$ cat config.mk
export PLATFORM = ihp-sg13g2
export DESIGN_NAME = move_request_gen
export DESIGN_NICKNAME = d
export VERILOG_FILES = /design/src/rtl/tetris_input_pkg.sv /design/src/rtl/btn_debounce_repeat.sv /design/src/rtl/move_request_gen.sv
export SDC_FILE = /design/constraint.sdc
export NUM_CORES = 1
export LEC_CHECK = 0
export ABC_AREA = 1
export BUFFER_PORTS_ARGS = -buffer_cell sg13g2_buf_2
export CORE_ASPECT_RATIO = 1.75
export CORE_MARGIN = 24
export CORE_UTILIZATION = 30
export CTS_BUF_LIST = sg13g2_buf_4
export CTS_CLUSTER_DIAMETER = 80
export DETAILED_ROUTE_END_ITERATION = 12
export GPL_ROUTABILITY_DRIVEN = 0
export GPL_TIMING_DRIVEN = 0
export PLACE_DENSITY = 0.53
export SYNTH_ARGS = -nofsm -noshare
export SYNTH_HDL_FRONTEND = slang
export SYNTH_SLANG_ARGS = --single-unit
$ cat constraint.sdc
create_clock -name clk -period 4.3 [get_ports clk]
set_input_delay 0.86 -clock clk [delete_from_list [all_inputs] [get_ports clk]]
set_output_delay 0.86 -clock clk [all_outputs]
set_load 0.02 [all_outputs]
$ cat src/rtl/tetris_input_pkg.sv
// Shared definitions for the button-conditioning front end of the falling-piece block:
// button indices, per-button FSM encoding and counter width helper.
package tetris_input_pkg;

  localparam int NUM_BTN    = 4;
  localparam int BTN_LEFT   = 0;
  localparam int BTN_RIGHT  = 1;
  localparam int BTN_ROTATE = 2;
  localparam int BTN_DOWN   = 3;

  typedef enum logic [1:0] {
    IDLE   = 2'd0,
    DELAY  = 2'd1,
    REPEAT = 2'd2,
    HELD   = 2'd3
  } btnState_t;

  // Width able to hold the terminal count n itself.
  function automatic int cntW(input int n);
    return $clog2(n) + 1;
  endfunction

endpackage

$ cat src/rtl/btn_debounce_repeat.sv
// One button: 2-FF synchronizer, counting debouncer and press/auto-repeat FSM.
// req is a combinational single-cycle request; the top registers it.
module btn_debounce_repeat
  import tetris_input_pkg::*;
#(
  parameter int DEBOUNCE_CYCLES = 50000,
  parameter int REPEAT_DELAY    = 25000000,
  parameter int REPEAT_RATE     = 5000000,
  parameter bit REPEAT_EN       = 1'b1
) (
  input  logic clk,
  input  logic reset,
  input  logic btn,
  output logic req
);

  localparam int DB_W  = cntW(DEBOUNCE_CYCLES);
  localparam int RPT_W = (cntW(REPEAT_DELAY) > cntW(REPEAT_RATE)) ? cntW(REPEAT_DELAY)
                                                                  : cntW(REPEAT_RATE);
  localparam logic [DB_W-1:0]  DB_LAST    = DB_W'(DEBOUNCE_CYCLES);
  localparam logic [RPT_W-1:0] DELAY_LAST = RPT_W'(REPEAT_DELAY - 1);
  localparam logic [RPT_W-1:0] RATE_LAST  = RPT_W'(REPEAT_RATE - 1);

  logic [1:0]       syncQ;
  logic             deb;
  logic [DB_W-1:0]  dbCnt;
  btnState_t        state, stateNxt;
  logic [RPT_W-1:0] rptCnt, rptCntNxt;

  always_ff @(posedge clk) begin
    if (reset) begin
      syncQ <= '0;
      deb   <= 1'b0;
      dbCnt <= '0;
    end else begin
      syncQ <= {syncQ[0], btn};
      if (syncQ[1] == deb) begin
        dbCnt <= '0;
      end else if (dbCnt == DB_LAST) begin
        deb   <= syncQ[1];
        dbCnt <= '0;
      end else begin
        dbCnt <= dbCnt + DB_W'(1);
      end
    end
  end

  always_ff @(posedge clk) begin
    if (reset) begin
      state  <= IDLE;
      rptCnt <= '0;
    end else begin
      state  <= stateNxt;
      rptCnt <= rptCntNxt;
    end
  end

  // A debounced release wins over everything, so no request can follow it.
  always_comb begin
    stateNxt  = state;
    rptCntNxt = rptCnt;
    req       = 1'b0;
    if (!deb) begin
      stateNxt  = IDLE;
      rptCntNxt = '0;
    end else begin
      case (state)
        IDLE: begin
          req       = 1'b1;
          rptCntNxt = '0;
          stateNxt  = REPEAT_EN ? DELAY : HELD;
        end
        DELAY: begin
          if (rptCnt == DELAY_LAST) begin
            req       = 1'b1;
            rptCntNxt = '0;
            stateNxt  = REPEAT;
          end else begin
            rptCntNxt = rptCnt + RPT_W'(1);
          end
        end
        REPEAT: begin
          if (rptCnt == RATE_LAST) begin
            req       = 1'b1;
            rptCntNxt = '0;
          end else begin
            rptCntNxt = rptCnt + RPT_W'(1);
          end
        end
        default: ;
      endcase
    end
  end

endmodule

$ cat src/rtl/move_request_gen.sv
// Turns raw buttons plus a gravity timer into registered, one-hot, single-cycle move
// requests for the piece block, coalescing into one pending bit per output.
module move_request_gen
  import tetris_input_pkg::*;
#(
  parameter int DEBOUNCE_CYCLES = 50000,
  parameter int REPEAT_DELAY    = 25000000,
  parameter int REPEAT_RATE     = 5000000,
  parameter int GRAVITY_PERIOD  = 25000000
) (
  input  logic clk,
  input  logic reset,
  input  logic btn_left,
  input  logic btn_right,
  input  logic btn_rotate,
  input  logic btn_down,
  input  logic enable,
  input  logic gravity_en,
  output logic leftSignal,
  output logic rightSignal,
  output logic upSignal,
  output logic downSignal
);

  localparam int GR_W = cntW(GRAVITY_PERIOD);
  localparam logic [GR_W-1:0] GR_LAST = GR_W'(GRAVITY_PERIOD - 1);

  logic [NUM_BTN-1:0] btnRaw, btnReq, pend, want, grant, moveQ;
  logic [GR_W-1:0]    grCnt;
  logic               grTick;

  assign btnRaw[BTN_LEFT]   = btn_left;
  assign btnRaw[BTN_RIGHT]  = btn_right;
  assign btnRaw[BTN_ROTATE] = btn_rotate;
  assign btnRaw[BTN_DOWN]   = btn_down;

  for (genvar i = 0; i < NUM_BTN; i++) begin : gBtn
    btn_debounce_repeat #(
      .DEBOUNCE_CYCLES (DEBOUNCE_CYCLES),
      .REPEAT_DELAY    (REPEAT_DELAY),
      .REPEAT_RATE     (REPEAT_RATE),
      .REPEAT_EN       (i != BTN_ROTATE)
    ) uBtn (
      .clk   (clk),
      .reset (reset),
      .btn   (btnRaw[i]),
      .req   (btnReq[i])
    );
  end

  assign grTick = enable && gravity_en && (grCnt == GR_LAST);

  always_ff @(posedge clk) begin
    if (reset || !enable || !gravity_en) grCnt <= '0;
    else if (grCnt == GR_LAST)           grCnt <= '0;
    else                                 grCnt <= grCnt + GR_W'(1);
  end

  // Fixed priority rotate > left > right > down, same order the piece block uses.
  always_comb begin
    want           = pend | btnReq;
    want[BTN_DOWN] = want[BTN_DOWN] | grTick;
    grant          = '0;
    if      (want[BTN_ROTATE]) grant[BTN_ROTATE] = 1'b1;
    else if (want[BTN_LEFT])   grant[BTN_LEFT]   = 1'b1;
    else if (want[BTN_RIGHT])  grant[BTN_RIGHT]  = 1'b1;
    else if (want[BTN_DOWN])   grant[BTN_DOWN]   = 1'b1;
  end

  // Requests made while disabled are dropped rather than held for later.
  always_ff @(posedge clk) begin
    if (reset || !enable) begin
      pend  <= '0;
      moveQ <= '0;
    end else begin
      pend  <= want & ~grant;
      moveQ <= grant;
    end
  end

  assign leftSignal  = moveQ[BTN_LEFT];
  assign rightSignal = moveQ[BTN_RIGHT];
  assign upSignal    = moveQ[BTN_ROTATE];
  assign downSignal  = moveQ[BTN_DOWN];

endmodule

==> results of run 1 <==
==> placed cells by master, fill, tap and decap left out, drive strengths merged <==
cell and count:
inv 227, dfrbpq 225, tiehi 225, nand2 211
nor2 206, nor3 152, a21oi 104, buf 102
nand3 57, nor2b 39, nand4 36, o21ai 25
nor4 21, nand2b 13, nand3b 13, a221oi 10
and3 6, xnor2 6, and2 5, a22oi 4
xor2 3, a21o 3, or2 2, or4 1
==> cell families (layout without fill, tap and decap cells) <==
family	count (synthesis)	in the layout	share of synthesized area, %
AND/OR/NAND/NOR	762	762	31.74
other	1	225	0.03537
XOR/XNOR	9	9	0.6367
flip-flops	225	225	53.72
AO/OA/AOI/OAI	146	146	6.808
buffers and inverters	255	329	7.065
==> final cells by class <==
cell class | count | share of cell area (%)
clock buffer | 41 | 2.587
buffer | 30 | 0.9779
timing repair buffer | 31 | 1.057
multi-input combinational | 917 | 34.94
tie | 225 | 7.098
clock inverter | 2 | 0.1025
sequential | 225 | 47.91
inverter | 225 | 5.323
==> state kept, by name, summed over array words and instances, names as in the netlist <==
signal	flops
gBtn.uBtn.deb	4
grCnt	26
moveQ	4
gBtn.uBtn.rptCnt	104
pend	3
gBtn.uBtn.syncQ	8
gBtn.uBtn.state	8
gBtn.uBtn.dbCnt	68
==> worst max-delay path, delay by kind of cell (launching register included) <==
family        cells  cell delay (ns)
flops             1             0.24
buf+inv           1             0.15
simple gates     12             1.62
==> power breakdown <==
group,switching [mW],total [mW],internal [mW]
logic,0.0322,0.0389,0.00653
registers,0.00145,2.82,2.82
clock network,0.483,0.844,0.358
==> routing by layer <==
| layer | wire (µm) | vias up | part of all wire (%) |
|---|---|---|---|
| Metal1 | - | 5110 | - |
| Metal3 | 11440 | 120 | 35 |
| Metal5 | 0 | - | 0 |
| Metal2 | 20830 | 3805 | 63 |
| Metal4 | 725 | 0 | 2.2 |
==> worst max path at each step <==
| stage | startpoint | endpoint | slack, ns | depth (start not counted) |
|---|---|---|---|---|
| floorplan | reset | gBtn[3].uBtn.dbCnt[10] | 2.55 | 8 |
| global placement | reset | gBtn[1].uBtn.rptCnt[17] | 1.83 | 7 |
| detailed placement | reset | gBtn[1].uBtn.rptCnt[17] | 1.81 | 8 |
| CTS | gBtn[0].uBtn.rptCnt[0] | gBtn[0].uBtn.rptCnt[23] | 2.17 | 14 |
| global route | gBtn[2].uBtn.rptCnt[3] | gBtn[2].uBtn.rptCnt[25] | 1.91 | 10 |
| finish | gBtn[3].uBtn.rptCnt[0] | gBtn[3].uBtn.rptCnt[25] | 2.18 | 13 |
==> through the flow <==
step	setup WS [ns]	power (mW)	hold WS [ns]	utilization, %	cells
floorplan	2.547	2.895	0.2456	-	1622
global placement	1.829	2.901	0.2517	33.13	1632
detailed placement	1.815	2.902	0.2504	33.36	1653
CTS	2.167	3.740	0.2643	34.28	1696
global route	1.913	3.823	0.2708	34.28	1696
finish	2.183	3.702	0.2611	34.28	1696
==> impl_metrics.env, run 1 <==
export IMPL_gr_usage_metal3_pct=5.863
export IMPL_n_antenna_cell=0
export IMPL_placed_area_um2=22390
export IMPL_grtUsageTotal_pct=4.621
export IMPL_leakagePower_nw=2790
export IMPL_setup_tns_final_ns=0
export IMPL_cpMaxStageDelayCell="dfrbpq_1"
export IMPL_cts_root_to_sink_buffers=3
export IMPL_critPathKind="reg -> reg"
export IMPL_synth_top_area_cell="dfrbpq_1"
export IMPL_rows=90
export IMPL_fill_cells=4447
export IMPL_postCtsSetupRepairBufs=0
export IMPL_cts_resized=0
export IMPL_clk_latency_ns=0.41
export IMPL_power_density_nw_per_um2=160.9
export IMPL_areaGrowthSynthToFinish_pct=12.12
export IMPL_arrival_ns=2.39
export IMPL_grt_remaining_overflow=0
export IMPL_path_common_cell="nor2_1"
export IMPL_routedWlPerCell_um=19.45
export IMPL_rr_startpoint="gBtn[3].uBtn.rptCnt[0]"
export IMPL_tightest_slew_ns=0.3438
export IMPL_syn_inst=1398
export IMPL_drtPass1Iterations=5
export IMPL_antenna_found_initial=0
export IMPL_crit_chain="nand3_1 -> nor4_2 -> nand3b_1 -> nor3_2 -> nand4_1 -> buf_1 -> nor3_2 -> nand2_2 -> nor2_1 -> nand2_1 -> nor2_1 -> nor2_1 -> nor3_1"
export IMPL_max_cap_violations=0
export IMPL_fin_area_um2=23010
export IMPL_postCtsHoldBufs=0
export IMPL_drt_wl_total_um=32990
export IMPL_dp_hpwl_um=25640
export IMPL_avgViaCountPerCell=5.327
export IMPL_ys_warn_count=1
export IMPL_dieArea_um2=96800
export IMPL_drv_fanout=0
export IMPL_r2r_end="gBtn[3].uBtn.rptCnt[25]"
export IMPL_path_max_fanout=6
export IMPL_ff_latch_area_um2=11020
export IMPL_ys_seq_area_share_pct=53.72
export IMPL_drtAntennaViolNets=0
export IMPL_cp_end_kind="flip-flop"
export IMPL_drcViolationCount=0
export IMPL_slew_violations=0
export IMPL_root_buffer="buf_4"
export IMPL_cp_start_kind="flip-flop"
export IMPL_fmax_ghz=0.4724
export IMPL_cts_sinks=225
export IMPL_reg2reg_slack_ns=2.18
export IMPL_multi_input_area_um2=8040
export IMPL_cts_tree="built"
export IMPL_status="completed"
export IMPL_synth_ff_type="dfrbpq_1"
export IMPL_portBuffers=10
export IMPL_synth_avg_cell_area_um2=14.68
export IMPL_grt_max_degree=9
export IMPL_ctsHtreeMaxLevel=3
export IMPL_drive_gt1_share_pct=5.130
export IMPL_grtUsagemetal4_pct=0.06693
export IMPL_grt_busiest_layer="Metal2"
export IMPL_worstHoldStart="gBtn[0].uBtn.syncQ[0]"
export IMPL_taps=0
export IMPL_grt_pass1_vias=8979
export IMPL_hold_class="reg -> reg"
export IMPL_nets=1701
export IMPL_synth_distinct_cells=30
export IMPL_drt_initial_drc_count=446
export IMPL_grt_pass1_wl_um=54220
export IMPL_chipHeight_um=394.0
export IMPL_fp_dieW_um=245.7
export IMPL_synth_top_area_share_pct=53.72
export IMPL_reg2reg_depth=13
export IMPL_period_share_pct=49.23
export IMPL_synth_common_cells="dfrbpq_1 (225), inv_1 (225), nand2_1 (207), nor2_1 (202), nor3_1 (141)"
export IMPL_clock_skew_ns=0.01794
export IMPL_cts_buffers=38
export IMPL_core_area_um2=67110
export IMPL_start_util_pct=30.57
export IMPL_vias=9035
export IMPL_ir_drop_uv=2385
export IMPL_fin_crit_ns=2.117
export IMPL_hold_end="gBtn[0].uBtn.syncQ[1]"
export IMPL_max_stage_delay_ns=0.24
export IMPL_hold_violations=0
export IMPL_yosys_top_cells_area="dfrbpq_1 (54%), nand2_1 (7.3%), nor2_1 (7.1%), nor3_1 (6.2%), inv_1 (6.0%)"
export IMPL_setup_viol=0
export IMPL_syn_cell_area_um2=20520
export IMPL_relSlewSlack_pct=86.29
export IMPL_pin_count=12
export IMPL_rsz0062_at_grt="false"
export IMPL_required_ns=4.57
export IMPL_clk_pin_slew_ns=0.06
export IMPL_grtUsagemetal2_pct=13.42
export IMPL_hold_path_depth=1
export IMPL_ys_ff_latch=225
(Power assumes the default switching activity.)
==> inputs of run 2 (changes only) <==
Clock period 4.3 ns to 1.95 ns, I/O delays scaled along.
==> run 2 against run 1 <==
Non-clock buffer count increased by 62. Clock power grew 120%. Largest cell class unchanged. Global-route usage barely moved. Sequential cell count stayed put. Hold slack worse by 0.13 ns. Register-to-register slack got worse by 2.1 ns. Final cell count increased by 3.7%. Core utilization is 0.99 points higher. First-iteration DRC count shrank 8.3%. Critical endpoint is now gBtn[0].uBtn.rptCnt[23]. Combinational power grew 120%. Setup slack got worse by 2.1 ns. Clock skew barely moved.
==> impl_metrics.env, run 2 (synthesized netlist as in run 1, its figures left out) <==
export IMPL_largest_reg_flops=104
export IMPL_p_total_mw=8.166
export IMPL_hold_ws_ns=0.1330
export IMPL_drive_gt1_share_pct=8.248
export IMPL_period_share_pct=94.81
export IMPL_max_cap_violations=0
export IMPL_areaGrowthSynthToFinish_pct=15.37
export IMPL_reg2reg_slack_ns=0.10
export IMPL_drt_wl_total_um=33980
export IMPL_power_density_nw_per_um2=344.9
export IMPL_reg_top3="gBtn.uBtn.rptCnt: 104 flops, gBtn.uBtn.dbCnt: 68 flops, grCnt: 26 flops"
export IMPL_rsz0062_at_grt="true"
export IMPL_setup_slack_ns=0.1012
export IMPL_drt_initial_drc_count=409
export IMPL_cts_root_to_sink_buffers=3
export IMPL_core_area_um2=67110
export IMPL_tightest_slew_ns=0.3465
export IMPL_portBuffers=10
export IMPL_grt_max_degree=9
export IMPL_slew_violations=0
export IMPL_clk_latency_ns=0.41
export IMPL_grtUsagemetal2_pct=13.50
export IMPL_grt_pass1_vias=9013
export IMPL_taps=0
export IMPL_postCtsHoldBufs=0
export IMPL_leakagePower_nw=2748
export IMPL_cts_buffers=38
export IMPL_status="completed"
export IMPL_relSlewSlack_pct=86.18
export IMPL_pwr_share_comb_pct=1.1
export IMPL_crit_start="gBtn[0].uBtn.rptCnt[0]"
export IMPL_root_buffer="buf_4"
export IMPL_rows=90
export IMPL_arrival_ns=2.12
export IMPL_cp_start_kind="flip-flop"
export IMPL_clockPowerShare_pct=22.8
export IMPL_grtUsageTotal_pct=4.645
export IMPL_pin_count=12
export IMPL_grt_remaining_overflow=0
export IMPL_postLayoutCoreUtil_pct=35.27
export IMPL_stdcell_count=1758
export IMPL_swShare_pct=14.02
export IMPL_pwr_share_seq_pct=76.2
export IMPL_grt_pass1_wl_um=54520
export IMPL_n_antenna_cell=0
export IMPL_dp_hpwl_um=25640
export IMPL_dieArea_um2=96800
export IMPL_placed_area_um2=22390
export IMPL_drcViolationCount=0
export IMPL_ir_drop_uv=5483
export IMPL_avgViaCountPerCell=5.287
export IMPL_fin_crit_ns=1.849
export IMPL_place_inst=1653
export IMPL_ctsHtreeMaxLevel=3
export IMPL_clock_skew_ns=0.01745
export IMPL_gr_usage_metal3_pct=5.881
export IMPL_path_max_fanout=6
export IMPL_critPathKind="reg -> reg"
export IMPL_worstHoldStart="btn_right"
export IMPL_fp_dieW_um=245.7
export IMPL_top_register="gBtn.uBtn.rptCnt"
export IMPL_hold_class="in -> reg"
export IMPL_place_ws_ns=-0.1569
export IMPL_drtPass1Iterations=5
export IMPL_drv_fanout=0
export IMPL_fin_area_um2=23670
export IMPL_grtUsagemetal4_pct=0.06693
export IMPL_drtAntennaViolNets=0
export IMPL_nets=1763
export IMPL_setup_tns_final_ns=0
export IMPL_p_int_mw=7.018
export IMPL_switching_power_mw=1.145
export IMPL_antenna_found_initial=0
export IMPL_routedWlPerCell_um=19.33
export IMPL_grt_busiest_layer="Metal2"
export IMPL_chipHeight_um=394.0
export IMPL_clk_pin_slew_ns=0.06
export IMPL_start_util_pct=30.57
export IMPL_vias=9294
export IMPL_cts_tree="built"
export IMPL_fmax_ghz=0.5409
export IMPL_layout_common_cells="inv_1 (225), tiehi (225), dfrbpq_1 (219)"
export IMPL_setup_viol=0
export IMPL_cp_end_kind="flip-flop"
export IMPL_required_ns=2.22
export IMPL_hold_violations=0
export IMPL_rr_startpoint="gBtn[0].uBtn.rptCnt[0]"
export IMPL_cts_sinks=225
==> run 2: final timing paths <==
kind | end | depth (start not counted)
setup / recovery | gBtn[0].uBtn.rptCnt[23] | 15
hold reg to reg | gBtn[0].uBtn.syncQ[1] | 1
setup reg to reg | gBtn[0].uBtn.rptCnt[23] | 15
hold / removal | gBtn[1].uBtn.syncQ[0] | 2
==> run 2: metal layers <==
layer | vias up | routed length (µm) | part of all wire (%)
Metal5 | - | 6 | 0.018
Metal4 | 2 | 553 | 1.6
Metal3 | 104 | 11720 | 34
Metal2 | 3954 | 21710 | 64
Metal1 | 5234 | - | -
==> run 2: worst max-delay path, stage by stage, from the launching register on <==
cell	delay, ns
dfrbpq_2	0.21
nand2_2	0.06
nor4_2	0.19
nand4_1	0.15
buf_2	0.13
nor2_2	0.09
nand2_2	0.05
inv_1	0.06
nand2_2	0.07
nor2_2	0.08
nand2_2	0.10
nor3_2	0.19
nand3_1	0.14
inv_1	0.08
a21oi_1	0.07
nor3_1	0.08
==> run 2: cell type report <==
type | count | area, µm²
tie cells | 225 | 1633
repair buffers | 93 | 700.4
inverters | 225 | 1227
plain buffers | 30 | 226.8
multi-input cells | 917 | 8234
fillers | 4455 | 43440
clock buffers | 41 | 595.1
flip-flops and latches | 225 | 11030
clock inverters | 2 | 23.59
==> run 2: timing repair <==
action	CTS	global route
resized for setup	3	52
pin swaps	8	31
setup buffers	8	54
setup endpoints to repair	18	55
==> run 2: power groups by stage <==
| stage | sequential (mW) | combinational, mW | clock, mW |
|---|---|---|---|
| after detailed placement | 6.32 | 0.0814 | 0 |
| after global placement | 6.32 | 0.0791 | 0 |
| final | 6.22 | 0.0862 | 1.86 |
| after global routing | 6.20 | 0.104 | 2.12 |
| after floorplan | 6.32 | 0.0647 | 0 |
| after CTS | 6.21 | 0.0815 | 1.95 |
==> inputs of run 3 (changes only) <==
Settings changed: CORE_UTILIZATION 30 to 25, PLACE_DENSITY 0.53 to 0.47.
==> run 3 against run 2 <==
Largest power group unchanged. Count of clock-buffer cells in the layout stayed put. Final cell count shrank 0.28%. Setup slack better by 0.057 ns. Sequential share of layout area rose by 0.054 points. Global-route usage is 0.51 points lower. Sequential power about the same. First-iteration DRC count fell by 0.98%. Cell area barely moved. Power grew 0.38%. Clock skew rose by 0.0058 ns. Register-to-register slack better by 0.06 ns. Combinational power about the same.
==> impl_metrics.env, run 3 (synthesized netlist as in run 1, its figures left out) <==
export IMPL_drive_gt1_share_pct=8.157
export IMPL_critPathKind="reg -> reg"
export IMPL_r2r_end="gBtn[2].uBtn.rptCnt[25]"
export IMPL_ff_latch_area_um2=11040
export IMPL_drtPass1Iterations=6
export IMPL_ir_drop_uv=3678
export IMPL_placed_area_um2=22390
export IMPL_hold_violations=0
export IMPL_setup_viol=0
export IMPL_power_density_nw_per_um2=346.6
export IMPL_metal4RoutedLength_um=761
export IMPL_cts_sinks=225
export IMPL_ctsHtreeMaxLevel=3
export IMPL_areaGrowthSynthToFinish_pct=15.25
export IMPL_wl_metal3_um=12280
export IMPL_dieArea_um2=113000
export IMPL_hold_ws_ns=0.1269
export IMPL_clk_pin_slew_ns=0.06
export IMPL_grt_pass1_vias=8984
export IMPL_clock_skew_ns=0.02329
export IMPL_status="completed"
export IMPL_chipHeight_um=427.0
export IMPL_grtUsageTotal_pct=4.133
export IMPL_top_register="gBtn.uBtn.rptCnt"
export IMPL_wl_metal2_um=21900
export IMPL_fill_cells=5570
export IMPL_dp_hpwl_um=26390
export IMPL_reg2reg_slack_ns=0.16
export IMPL_pin_count=12
export IMPL_postLayoutCoreUtil_pct=29.19
export IMPL_drtAntennaViolNets=0
export IMPL_routedWlPerCell_um=19.93
export IMPL_max_cap_violations=0
export IMPL_leakagePower_nw=3611
export IMPL_multi_input_area_um2=8217
export IMPL_grtUsagemetal2_pct=11.83
export IMPL_antenna_found_initial=0
export IMPL_grt_pass1_wl_um=55840
export IMPL_tightest_slew_ns=0.3443
export IMPL_cts_tree="built"
export IMPL_drcViolationCount=0
export IMPL_grt_remaining_overflow=0
export IMPL_drv_fanout=0
export IMPL_gr_usage_metal3_pct=5.339
export IMPL_layout_common_cells="tiehi (225), inv_1 (224), dfrbpq_1 (218)"
export IMPL_n_antenna_cell=0
export IMPL_cts_root_to_sink_buffers=3
export IMPL_period_share_pct=91.88
export IMPL_cp_start_kind="flip-flop"
export IMPL_rows=99
export IMPL_postCtsHoldBufs=0
export IMPL_clk_latency_ns=0.42
export IMPL_vias=9338
export IMPL_start_util_pct=25.33
export IMPL_avgViaCountPerCell=5.327
export IMPL_drt_wl_total_um=34940
export IMPL_cp_end_kind="flip-flop"
export IMPL_taps=0
export IMPL_arrival_ns=2.08
export IMPL_drt_initial_drc_count=405
export IMPL_root_buffer="buf_4"
export IMPL_crit_path_end="gBtn[2].uBtn.rptCnt[25]"
export IMPL_rr_startpoint="gBtn[2].uBtn.rptCnt[3]"
export IMPL_fin_area_um2=23650
export IMPL_cts_buffers=38
export IMPL_path_max_fanout=4
export IMPL_relSlewSlack_pct=86.27
export IMPL_reg_top3="gBtn.uBtn.rptCnt: 104 flops, gBtn.uBtn.dbCnt: 68 flops, grCnt: 26 flops"
export IMPL_grt_busiest_layer="Metal2"
export IMPL_fp_dieW_um=264.6
export IMPL_reg2reg_depth=10
export IMPL_fmax_ghz=0.5581
export IMPL_hold_class="in -> reg"
export IMPL_core_area_um2=81010
export IMPL_required_ns=2.24
export IMPL_portBuffers=10
export IMPL_final_common_cell="tiehi"
export IMPL_slew_violations=0
export IMPL_largest_reg_flops=104
export IMPL_grt_max_degree=9
export IMPL_fin_crit_ns=1.792
export IMPL_nets=1758
export IMPL_grtUsagemetal4_pct=0
export IMPL_crit_start="gBtn[2].uBtn.rptCnt[3]"
-- run 3: changes by cell type in the layout (fill, tap and decap cells not counted), sizes merged --
cell / delta
buf: -5
-- run 3: how the worst min path moves through the flow --
stage	start	endpoint	slack, ns	cells after the start
2_1_floorplan	gBtn[0].uBtn.dbCnt[0]	gBtn[0].uBtn.dbCnt[0]	0.25	1
3_3_place_gp	gBtn[3].uBtn.syncQ[0]	gBtn[3].uBtn.syncQ[1]	0.25	1
3_5_place_dp	gBtn[3].uBtn.syncQ[0]	gBtn[3].uBtn.syncQ[1]	0.25	1
4_1_cts	btn_down	gBtn[3].uBtn.syncQ[0]	0.08	2
5_1_grt	btn_down	gBtn[3].uBtn.syncQ[0]	0.05	2
6_report	btn_down	gBtn[3].uBtn.syncQ[0]	0.13	2
-- run 3: power by group --
group	switching, mW	internal (mW)	total [mW]
registers	0.00332	6.21	6.22
logic	0.0717	0.0147	0.0865
clock network	1.10	0.789	1.89
-- run 3: stage by stage --
step / TNS (ns) / instances / power [mW] / worst slack [ns]
4_1_cts: -0.02026 / 1709 / 8.291 / -0.02026
5_1_grt: -0.03083 / 1753 / 8.472 / -0.01538
3_3_place_gp: -1.396 / 1632 / 6.399 / -0.2157
6_report: 0 / 1753 / 8.197 / 0.1583
3_5_place_dp: -2.037 / 1653 / 6.402 / -0.2112
2_1_floorplan: 0 / 1622 / 6.383 / 0.2671
-- run 3: per-layer routing --
layer | share of wire, % | up-vias
Metal5 | 0 | -
Metal4 | 2.2 | 0
Metal3 | 35 | 132
Metal2 | 63 | 3982
Metal1 | - | 5224
-- run 3: critical path, stage by stage (launching register included) --
cell and delay [ns]:
dfrbpq_2 0.20, nand2_2 0.05, nor3_2 0.11, nand4_1 0.17, nor3_2 0.14, nand4_1 0.24, nor3_2 0.17, nand3_1 0.17
nor3_2 0.19, nand4_1 0.14, a21oi_1 0.08
-- run 3: what timing repair did --
item / in CTS / in global routing
setup buffers: 13 / 44
endpoints found under the setup margin: 18 / 67
pin swaps: 11 / 35
gates resized for setup: 4 / 47
-- run 3: area by class of cell --
| class | count | share of cell area, % |
|---|---|---|
| clock inverters | 2 | 0.09974 |
| plain buffers | 30 | 0.9590 |
| repair buffers | 88 | 2.915 |
| tie cells | 225 | 6.905 |
| multi-input cells | 917 | 34.75 |
| clock buffers | 41 | 2.516 |
| flip-flops and latches | 225 | 46.66 |
| inverters | 225 | 5.194 |
